--- config.mk ---
export PLATFORM = ihp-sg13g2
export DESIGN_NAME = dcc16
export DESIGN_NICKNAME = d
export VERILOG_FILES = /design/src/rtl/dcc16.sv
export SDC_FILE = /design/constraint.sdc
export NUM_CORES = 1
export LEC_CHECK = 0
export ABC_AREA = 1
export BUFFER_PORTS_ARGS = -buffer_cell sg13g2_buf_2
export CAP_MARGIN = 10
export CORE_MARGIN = 20
export CORE_UTILIZATION = 57
export DETAILED_ROUTE_END_ITERATION = 12
export PLACE_DENSITY = 0.92
export SYNTH_ARGS = -nofsm -noshare
export SYNTH_HDL_FRONTEND = slang
export SYNTH_SLANG_ARGS = --single-unit
--- constraint.sdc ---
create_clock -name clk -period 2.3 [get_ports clk]
set_input_delay 0.23 -clock clk [delete_from_list [all_inputs] [get_ports clk]]
set_output_delay 0.23 -clock clk [all_outputs]
set_load 0.02 [all_outputs]
--- src/rtl/dcc16.sv ---
// dcc16: loadable down counter/timer with run control and a one-cycle tc pulse.
// Define DCC16_AUTORELOAD_EN for periodic reload at terminal count.
module dcc16 #(
  parameter int WIDTH = 16
) (
  input  logic             clk,
  input  logic             reset,
  input  logic             load,
  input  logic [WIDTH-1:0] load_val,
  input  logic             start,
  input  logic             stop,
  input  logic             en,
  output logic [WIDTH-1:0] q,
  output logic             busy,
  output logic             tc
);

  typedef enum logic {
    IDLE,
    RUN
  } state_t;

  localparam logic [WIDTH-1:0] ONE = {{(WIDTH-1){1'b0}}, 1'b1};

  state_t           state_q;
  logic [WIDTH-1:0] q_q;
  logic [WIDTH-1:0] dec_d;
  logic             busy_q;
  logic             tc_q;
  logic             go_d;
`ifdef DCC16_AUTORELOAD_EN
  logic [WIDTH-1:0] rld_q;
`endif

  assign dec_d = q_q - ONE;
  // start from IDLE only launches when the count it would run is nonzero
  assign go_d  = (state_q == IDLE) && start && !stop
               && ((load ? load_val : q_q) != '0);

  always_ff @(posedge clk or negedge reset) begin
    if (!reset) begin
      state_q <= IDLE;
      q_q     <= '0;
      busy_q  <= 1'b0;
      tc_q    <= 1'b0;
`ifdef DCC16_AUTORELOAD_EN
      rld_q   <= '0;
`endif
    end else begin
      tc_q <= 1'b0;
      if (load) begin
        q_q <= load_val;
`ifdef DCC16_AUTORELOAD_EN
        rld_q <= load_val;
`endif
        if (go_d) begin
          state_q <= RUN;
          busy_q  <= 1'b1;
        end
      end else if (stop) begin
        state_q <= IDLE;
        busy_q  <= 1'b0;
      end else if (state_q == IDLE) begin
        if (go_d) begin
          state_q <= RUN;
          busy_q  <= 1'b1;
        end
      end else if (en) begin
        if (q_q > ONE) begin
          q_q <= dec_d;
        end else if (q_q == ONE) begin
          tc_q <= 1'b1;
`ifdef DCC16_AUTORELOAD_EN
          q_q  <= rld_q;
`else
          q_q     <= '0;
          state_q <= IDLE;
          busy_q  <= 1'b0;
`endif
        end
      end
    end
  end

  assign q    = q_q;
  assign busy = busy_q;
  assign tc   = tc_q;

endmodule

==> reports/metrics.yaml, run 1 <==
timing:
  drv_fanout: 0
  relSlewSlack: 0.8978
  report.final.slew_viol_count: 0
  fin_setup_tns_ns: 0
  worst_pin_slew_ns: 0.2563
  rsz0062_at_grt: "no"
  clock_skew_ns: 0.009859
  whs_ns: 0.2192
  finalSetupViolCount: 0
  hold_viol_final: 0
  period_minus_slack_ns: 1.462
  finalCritPeriodShare: 0.6357
  clock.fmax_ghz: 0.6839
worst_setup_path:
  worst_ep_arrival_time_ns: 1.54
  start_kind: "register"
  cp_slowest_stage_delay_ns: 0.27
  path_class: "reg2reg"
  crit_chain: "inv_4 > nand3_1 > nor3_2 > and2_1 > nand2_2 > a21oi_2 > buf_1 > nand2_2 > nand3_1"
  cpLargestDelayFamily: "simple AND/OR/NAND/NOR gates"
  required_ns: 2.38
  crit_fanout: 8
  crit_slowest_cell: "buf_1"
  critPathBufInv: 2
  cp-end-kind: "register"
synthesis:
  synth_area_per_cell_sq_um: 13.05
  yosysUniqueCellTypes: 25
  syn-num-nets: 202
  ys_ff_latch: 19
  syn_area_sq_um: 2350
  synthCells: 180
  ys_warn_count: 1
  yosysSeqAreaShare: 0.3961
final_layout:
  antenna_cells: 0
  multiInputGateArea_sq_um: 1239
  fillCellCount: 221
  fin_nets: 249
  regArea_sq_um: 930.8
  syn2layout_area_growth_pct: 15.44
  drive_above_1_share: 0.2832
clock_network:
  cts-root-buf: "buf_2"
  ctsHoldBuffers: 0
  cts_resized: 0
  clock_path_buffers: 2
  cts_tree: "done"
  cts_buffers: 5
  cts_htree_levels: 2
  cts_sinks: 19
  cts_setup_buffers: 0
  clock_latency_ns: 0.20
  clk_pin_slew_ns: 0.06
routing:
  first_iter_violations: 67
  drt-metal2-wl_um: 2562
  route.metal4.wl_um: 78
  routed-via-count: 1208
  top_layer: "Metal4"
  routed-wl-metal3_um: 2054
  drc: 0
  antenna_left: 0
  first_pass_iters: 4
  avgViaCountPerCell: 5.345
  drt_wl_total_um: 4695
  routedWlPerCell_um: 20.77
global_route:
  overflow: 0
  grt_antenna_before_repair: 0
  first_global_vias: 1272
  track_usage: 0.06490
  grt_pass1_wl_um: 7660
  grt_max_degree: 9
floorplanning:
  die_x_um: 104.2
  dieArea_sq_um: 10860
  initial_core_util: 0.6086
  num_tap_cells: 0
  io_pins: 40
  rows: 16
  core-area_sq_um: 3861
  die_h_um: 104.2
power:
  powerDensity_nw_per_um2: 291.7
  p_leak_nw: 82.48
  ir_drop_mv: 2.106
place:
  dp_hpwl_um: 3900
  numPortBuffers: 39
  finalWeightedCongestion: 0.4946
flow_run:
  cap_viol_max_count: 0
hold_path:
  holdCritPathClass: "in2reg"
outcome:
  status: "completed"
-- registers in the layout, indices dropped and copies added (netlist names) --
signal,cells
busy,1
q,16
state_q,1
tc,1
-- cells in the final DEF, fill, tap and decap left out --
cell type and n:
nand2_1 54, buf_2 44, nand3_1 21, dfrbpq_1 19
inv_1 15, nor2_1 13, nand2_2 12, nand2b_1 6
o21ai_1 6, buf_1 6, a21oi_1 5, xnor2_1 4
nor3_2 3, nor2b_1 3, nand4_1 3, nor3_1 2
nor2_2 2, inv_2 1, inv_4 1, and3_1 1
and2_1 1, a21oi_2 1, nand3b_1 1, nor4_1 1
a22oi_1 1
-- Yosys cell counts --
library cell | number | share of area
and3_1 | 1 | 0.0054
nand4_1 | 3 | 0.014
o21ai_1 | 6 | 0.023
and2_1 | 1 | 0.0039
a21oi_2 | 1 | 0.0062
inv_1 | 14 | 0.032
nor2b_1 | 3 | 0.012
dfrbpq_1 | 19 | 0.40
nor4_1 | 1 | 0.0046
nor3_1 | 2 | 0.0077
a21oi_1 | 5 | 0.019
nand3b_1 | 1 | 0.0054
a22oi_1 | 1 | 0.0046
nand2_2 | 12 | 0.056
nor2_2 | 2 | 0.0093
nand2_1 | 54 | 0.17
buf_8 | 3 | 0.030
xnor2_1 | 4 | 0.025
nor2_1 | 13 | 0.040
inv_2 | 1 | 0.0031
nand3_1 | 21 | 0.081
inv_4 | 1 | 0.0046
nand2b_1 | 6 | 0.023
nor3_2 | 3 | 0.021
buf_1 | 2 | 0.0062
-- final cells by class --
cell class	instances	area share
Clock buffer	5	0.01672
Clock inverter	1	0.002007
Inverter	16	0.03478
Multi-Input combinational cell	140	0.4569
Sequential cell	19	0.3431
Timing Repair Buffer	45	0.1465
-- tightest hold or removal path, cell delays in order --
cell     delay (ns)
buf_2          0.06
inv_1          0.03
o21ai_1        0.06
-- final timing paths --
check / startpoint / end / slack (ns) / cells after the start
worst max-delay path: q[3] / q[3] / 0.84 / 9
worst min-delay path: load_val[15] / q[15] / 0.22 / 3
worst max register to register: q[3] / q[3] / 0.84 / 9
worst min register to register: busy / busy / 0.34 / 2
max in group asynchronous: reset / q[9] / 1.77 / 2
min in group asynchronous: reset / busy / 0.23 / 1
-- metal layers --
layer   up-vias  track usage
Metal5        -            0
Metal4        0            0
Metal3       12       0.1002
Metal2      514       0.1685
Metal1      682            -
-- cells by family after synthesis --
family          count (synthesis)  synth area share
simple gates                  123            0.4494
buf+inv                        21           0.07645
flops                          19            0.3961
compound gates                 13           0.05327
xor+xnor                        4           0.02471
-- per-stage QoR --
step           total power, W  setup slack, ns  cells  cell area (sq um)    util
6_report            0.0007912           0.8379    226               2713  0.7025
5_1_grt             0.0008318           0.7084    226               2713  0.7025
4_1_cts             0.0007964           0.8315    226               2713  0.7025
3_5_place_dp        0.0006826           0.8566    220               2662  0.6894
3_3_place_gp        0.0006781           0.9261    220               2662  0.6894
2_1_floorplan       0.0006198            1.147    180               2350       -
-- where the power goes --
part           switching, W  internal (W)  total [W]
Sequential        0.0000320      0.000486   0.000518
Clock             0.0000715     0.0000445   0.000116
Combinational     0.0000896     0.0000671   0.000157
Total              0.000193      0.000598   0.000791
Power figures use the tool's default switching activity.
==> inputs of run 2 (changes only) <==
- CORE_ASPECT_RATIO: not set -> 1.2
- CORE_UTILIZATION: 57 -> 48
- PLACE_DENSITY: 0.92 -> 0.83
- clock period: 2.3 -> 1.25 ns (I/O delays scaled with it)
==> run 2 against run 1 <==
  * Via count is 4.0% higher
  * Routed wire length is 2.3% higher
  * First-iteration DRC count is 33% lower
  * Flip-flop and latch count stayed put
  * Clock skew is 0.0045 ns lower
  * Core utilization is 7.9 points lower
  * Largest cell class unchanged
  * Critical endpoint is now q[12]
  * Combinational power is 99% higher
==> reports/metrics.yaml, run 2 (same netlist as run 1, synthesis figures left out) <==
routing:
  route.metal4.wl_um: 94
  routedWlPerCell_um: 20.26
  antenna_left: 0
  drc: 0
  routed-via-count: 1256
  drt-metal2-wl_um: 2837
  first_iter_violations: 45
  drt_wl_total_um: 4801
  avgViaCountPerCell: 5.300
  first_pass_iters: 4
  routed-wl-metal3_um: 1869
final_layout:
  syn2layout_area_growth_pct: 20.85
  antenna_cells: 0
  fin_nets: 260
  drive_above_1_share: 0.2996
  largest_reg_flops: 16
  fin_area_sq_um: 2840
  fillCellCount: 271
  multiInputGateArea_sq_um: 1243
  regArea_sq_um: 932.6
  layoutNonFillerInstCount: 237
  mostFrequentLayoutCell: "nand2_1"
  most-common-layout-cells: "nand2_1 (54), buf_2 (42), nand3_1 (21)"
floorplanning:
  initial_core_util: 0.5163
  io_pins: 40
  die_x_um: 103.9
  num_tap_cells: 0
  rows: 19
  die_h_um: 116.6
  dieArea_sq_um: 12120
  core-area_sq_um: 4551
hold_path:
  whs_endpoint: "q[15]"
  holdCritPathClass: "in2reg"
  min_from: "load_val[15]"
  holdPathStages: 3
worst_setup_path:
  crit_fanout: 6
  start_kind: "register"
  reg2reg_from: "q[3]"
  cp-end-kind: "register"
  path_class: "reg2reg"
  required_ns: 1.32
  r2r_cells: 10
  r2r-end: "q[12]"
  worst_ep_arrival_time_ns: 1.26
  r2r_slack_ns: 0.06
global_route:
  grt_antenna_before_repair: 0
  grt_max_degree: 9
  first_global_vias: 1245
  grt_pass1_wl_um: 7488
  overflow: 0
  track_usage: 0.05606
clock_network:
  cts_htree_levels: 2
  ctsHoldBuffers: 0
  cts-root-buf: "buf_4"
  clock_path_buffers: 2
  cts_tree: "done"
  clk_pin_slew_ns: 0.04
  clock_latency_ns: 0.19
  cts_buffers: 5
  cts_sinks: 19
power:
  ir_drop_mv: 3.181
  power.total_w: 0.001544
  powerDensity_nw_per_um2: 543.9
  p_leak_nw: 116.4
timing:
  relSlewSlack: 0.9097
  hold_viol_final: 0
  drv_fanout: 0
  clock_skew_ns: 0.005375
  finalCritPeriodShare: 0.9496
  whs_ns: 0.1321
  worst_pin_slew_ns: 0.2265
  period_minus_slack_ns: 1.187
  report.final.slew_viol_count: 0
  fin_setup_tns_ns: 0
  finalSetupViolCount: 0
  clock.fmax_ghz: 0.8425
place:
  finalWeightedCongestion: 0.4911
  dpl_cell_area_sq_um: 2738
  dpl.cell_count: 230
  dp_hpwl_um: 4010
  numPortBuffers: 39
flow_run:
  cap_viol_max_count: 0
outcome:
  status: "completed"
==> run 2: cell types whose count changed in the layout (fill, tap and decap cells not counted), sizes merged <==
cell,change
buf,+11
==> run 2: power by group <==
part | total [W] | switching, W | internal [W]
combinational | 0.000313 | 0.000179 | 0.000134
sequential | 0.000947 | 0.0000474 | 0.000900
clock | 0.000284 | 0.000134 | 0.000149
==> run 2: worst max-delay path by stage <==
stage,from,end,cells after the start
2_1_floorplan,q[3],q[12],10
3_3_place_gp,q[3],q[4],9
3_5_place_dp,q[3],q[3],9
4_1_cts,q[3],q[3],9
5_1_grt,q[4],q[14],10
6_report,q[3],q[12],10
==> run 2: final cells by class <==
class,instances,area share
sequential,19,0.3284
clock inverter,1,0.001917
inverter,16,0.03387
clock buffer,5,0.02556
multi-input combinational,140,0.4377
timing repair buffer,56,0.1725
==> run 2: per-layer routing <==
metal | vias up | share of wire | global-route usage
Metal1 | 710 | - | -
Metal2 | 530 | 0.59 | 0.1525
Metal3 | 16 | 0.39 | 0.08077
Metal4 | 0 | 0.020 | 0
Metal5 | - | 0 | 0
==> run 2: worst max-delay path, stage by stage, from the launching register on <==
cell and delay (ns):
dfrbpq_2 0.21, inv_4 0.04, nand3_1 0.11, nor3_2 0.15, and2_1 0.15, nand2_2 0.08
nand2_2 0.06, nor2_2 0.07, buf_1 0.11, nand2_1 0.05, nand3_1 0.06
==> run 2: per-stage QoR <==
step | util | setup slack [ns]
after global placement | 0.6017 | 0.07744
after floorplan | - | 0.09678
after global routing | 0.6240 | -0.03172
after CTS | 0.6188 | 0.03155
after detailed placement | 0.6017 | 0.04886
final | 0.6240 | 0.06301
==> run 2: what timing repair did <==
item | CTS | global route
gates resized for setup | 0 | 6
endpoints found under the setup margin | 0 | 13
setup buffers | 0 | 1
==> inputs of run 3 (changes only) <==
==> constraint.sdc (replaced) <==
create_clock -name clk -period 1.25 [get_ports clk]
set_input_delay 0.25 -clock clk [delete_from_list [all_inputs] [get_ports clk]]
set_output_delay 0.25 -clock clk [all_outputs]
set_load 0.02 [all_outputs]
==> run 3 against run 2 <==
  * Worst hold slack better by 0.12 ns
  * First-iteration DRC count grew 47%
  * Critical path depth is 1 lower
  * Core utilization grew 0.32 points
  * Largest power group unchanged
  * Highest routed layer unchanged
  * Flip-flop and latch count unchanged
  * Sequential share of layout area is 0.17 points lower
  * Final cell count rose by 0.84%
==> reports/metrics.yaml, run 3 (same netlist as run 1, synthesis figures left out) <==
worst_setup_path:
  critPathBufInv: 2
  crit_path_end: "q[8]"
  worst_ep_arrival_time_ns: 1.25
  r2r-end: "q[8]"
  path_class: "reg2reg"
  cp_slowest_stage_delay_ns: 0.20
  crit_slowest_cell: "dfrbpq_1"
  required_ns: 1.32
  cpLargestDelayFamily: "simple AND/OR/NAND/NOR gates"
  r2r_cells: 9
  crit_chain: "inv_2 > nand3_1 > nor3_2 > and2_1 > nand2_2 > a21oi_2 > buf_2 > nand2_2 > nand3_1"
  crit_fanout: 6
  start_kind: "register"
  reg2reg_from: "q[4]"
  r2r_slack_ns: 0.08
  cp-end-kind: "register"
  critPathLaunch: "q[4]"
  cp_num_cells: 9
outcome:
  status: "completed"
floorplanning:
  dieArea_sq_um: 12120
  core-area_sq_um: 4551
  die_h_um: 116.6
  initial_core_util: 0.5163
  num_tap_cells: 0
  die_x_um: 103.9
  io_pins: 40
  rows: 19
power:
  p_int_w: 0.001185
  switching_share: 0.2342
  powerDensity_nw_per_um2: 542.3
  power.total_w: 0.001548
  clkPwrFrac: 0.184
  power.switching_w: 0.0003625
  p_leak_nw: 114.7
  p_seq_frac: 0.612
  ir_drop_mv: 10.72
  p_comb_frac: 0.204
flow_run:
  cap_viol_max_count: 0
clock_network:
  cts_htree_levels: 2
  cts_tree: "done"
  ctsHoldBuffers: 0
  clk_pin_slew_ns: 0.04
  clock_latency_ns: 0.19
  cts_buffers: 5
  clock_path_buffers: 2
  cts_sinks: 19
  cts-root-buf: "buf_4"
final_layout:
  syn2layout_area_growth_pct: 21.47
  regArea_sq_um: 932.6
  most-common-layout-cells: "nand2_1 (54), buf_2 (43), nand3_1 (21)"
  mostFrequentLayoutCell: "nand2_1"
  antenna_cells: 0
  fillCellCount: 286
  fin_area_sq_um: 2854
  largest_reg_flops: 16
  fin_nets: 262
  layoutNonFillerInstCount: 239
  drive_above_1_share: 0.2971
  multiInputGateArea_sq_um: 1243
routing:
  antenna_left: 0
  avgViaCountPerCell: 5.322
  route.metal4.wl_um: 61
  drt-metal2-wl_um: 2838
  drt_wl_total_um: 4751
  drc: 0
  first_pass_iters: 4
  routed-wl-metal3_um: 1851
  routed-via-count: 1272
  top_layer: "Metal4"
  first_iter_violations: 66
  routedWlPerCell_um: 19.88
timing:
  period_minus_slack_ns: 1.175
  worst_pin_slew_ns: 0.2309
  relSlewSlack: 0.9079
  finalSetupViolCount: 0
  clock_skew_ns: 0.003014
  report.final.slew_viol_count: 0
  drv_fanout: 0
  clock.fmax_ghz: 0.8511
  finalCritPeriodShare: 0.9400
  hold_viol_final: 0
place:
  dpl_cell_area_sq_um: 2747
  dp_hpwl_um: 3940
  numPortBuffers: 39
  dpl.cell_count: 231
  finalWeightedCongestion: 0.4893
global_route:
  track_usage: 0.05871
  first_global_vias: 1302
  grt_max_degree: 9
  overflow: 0
  grt_antenna_before_repair: 0
  grt_pass1_wl_um: 7826
hold_path:
  holdCritPathClass: "in2reg"
## run 3: changes by cell type in the layout (fill, tap and decap cells not counted), sizes merged
cell | before | now
buf | 61 | 63
## run 3: worst reg2reg max path: cells and delay by family (launching register included)
family / cells / stage delay [ns]
and+or+nand+nor: 6 / 0.55
DFF: 1 / 0.20
buffers and inverters: 2 / 0.21
AOI/OAI and AO/OA: 1 / 0.11
## run 3: cell type report
class | count | area share
multi-input cells | 140 | 0.4355
flip-flops and latches | 19 | 0.3268
repair buffers | 58 | 0.1774
inverters | 16 | 0.03306
clock buffers | 5 | 0.02543
clock inverters | 1 | 0.001907
## run 3: per-stage QoR
| step | util | hold WS [ns] | TNS [ns] | worst slack [ns] |
|---|---|---|---|---|
| 2_1_floorplan | - | 0.3455 | 0 | 0.09678 |
| 3_3_place_gp | 0.6037 | 0.3101 | 0 | 0.04114 |
| 3_5_place_dp | 0.6037 | 0.3045 | 0 | 0.04128 |
| 4_1_cts | 0.6208 | 0.2473 | 0 | 0.02464 |
| 5_1_grt | 0.6272 | 0.2522 | -0.08217 | -0.01733 |
| 6_report | 0.6272 | 0.2540 | 0 | 0.07501 |
## run 3: layer usage
layer,GRT usage,vias up
Metal1,-,713
Metal2,0.1640,549
Metal3,0.08136,10
Metal4,0,0
Metal5,0,-
## run 3: power groups by stage
| stage | Clock (W) | Sequential, W | Combinational (W) |
|---|---|---|---|
| after floorplan | 0 | 0.000990 | 0.000150 |
| after global placement | 0 | 0.000951 | 0.000310 |
| after detailed placement | 0 | 0.000952 | 0.000313 |
| after CTS | 0.000292 | 0.000945 | 0.000315 |
| after global routing | 0.000315 | 0.000955 | 0.000353 |
| final | 0.000285 | 0.000947 | 0.000315 |
## run 3: worst min path at each step
stage               startpoint    to  slack, ns  depth (start not counted)
global route             reset  q[0]       0.25                          1
detailed placement        busy  busy       0.30                          2
global placement          busy  busy       0.31                          2
finish                      en    tc       0.25                          3
floorplan                reset  busy       0.35                          0
CTS                      reset  q[0]       0.25                          1
## run 3: timing repair
item,in CTS,in global routing
gates resized for setup,0,5
hold endpoints to repair,0,0
setup buffers,0,2
setup endpoints to repair,0,11
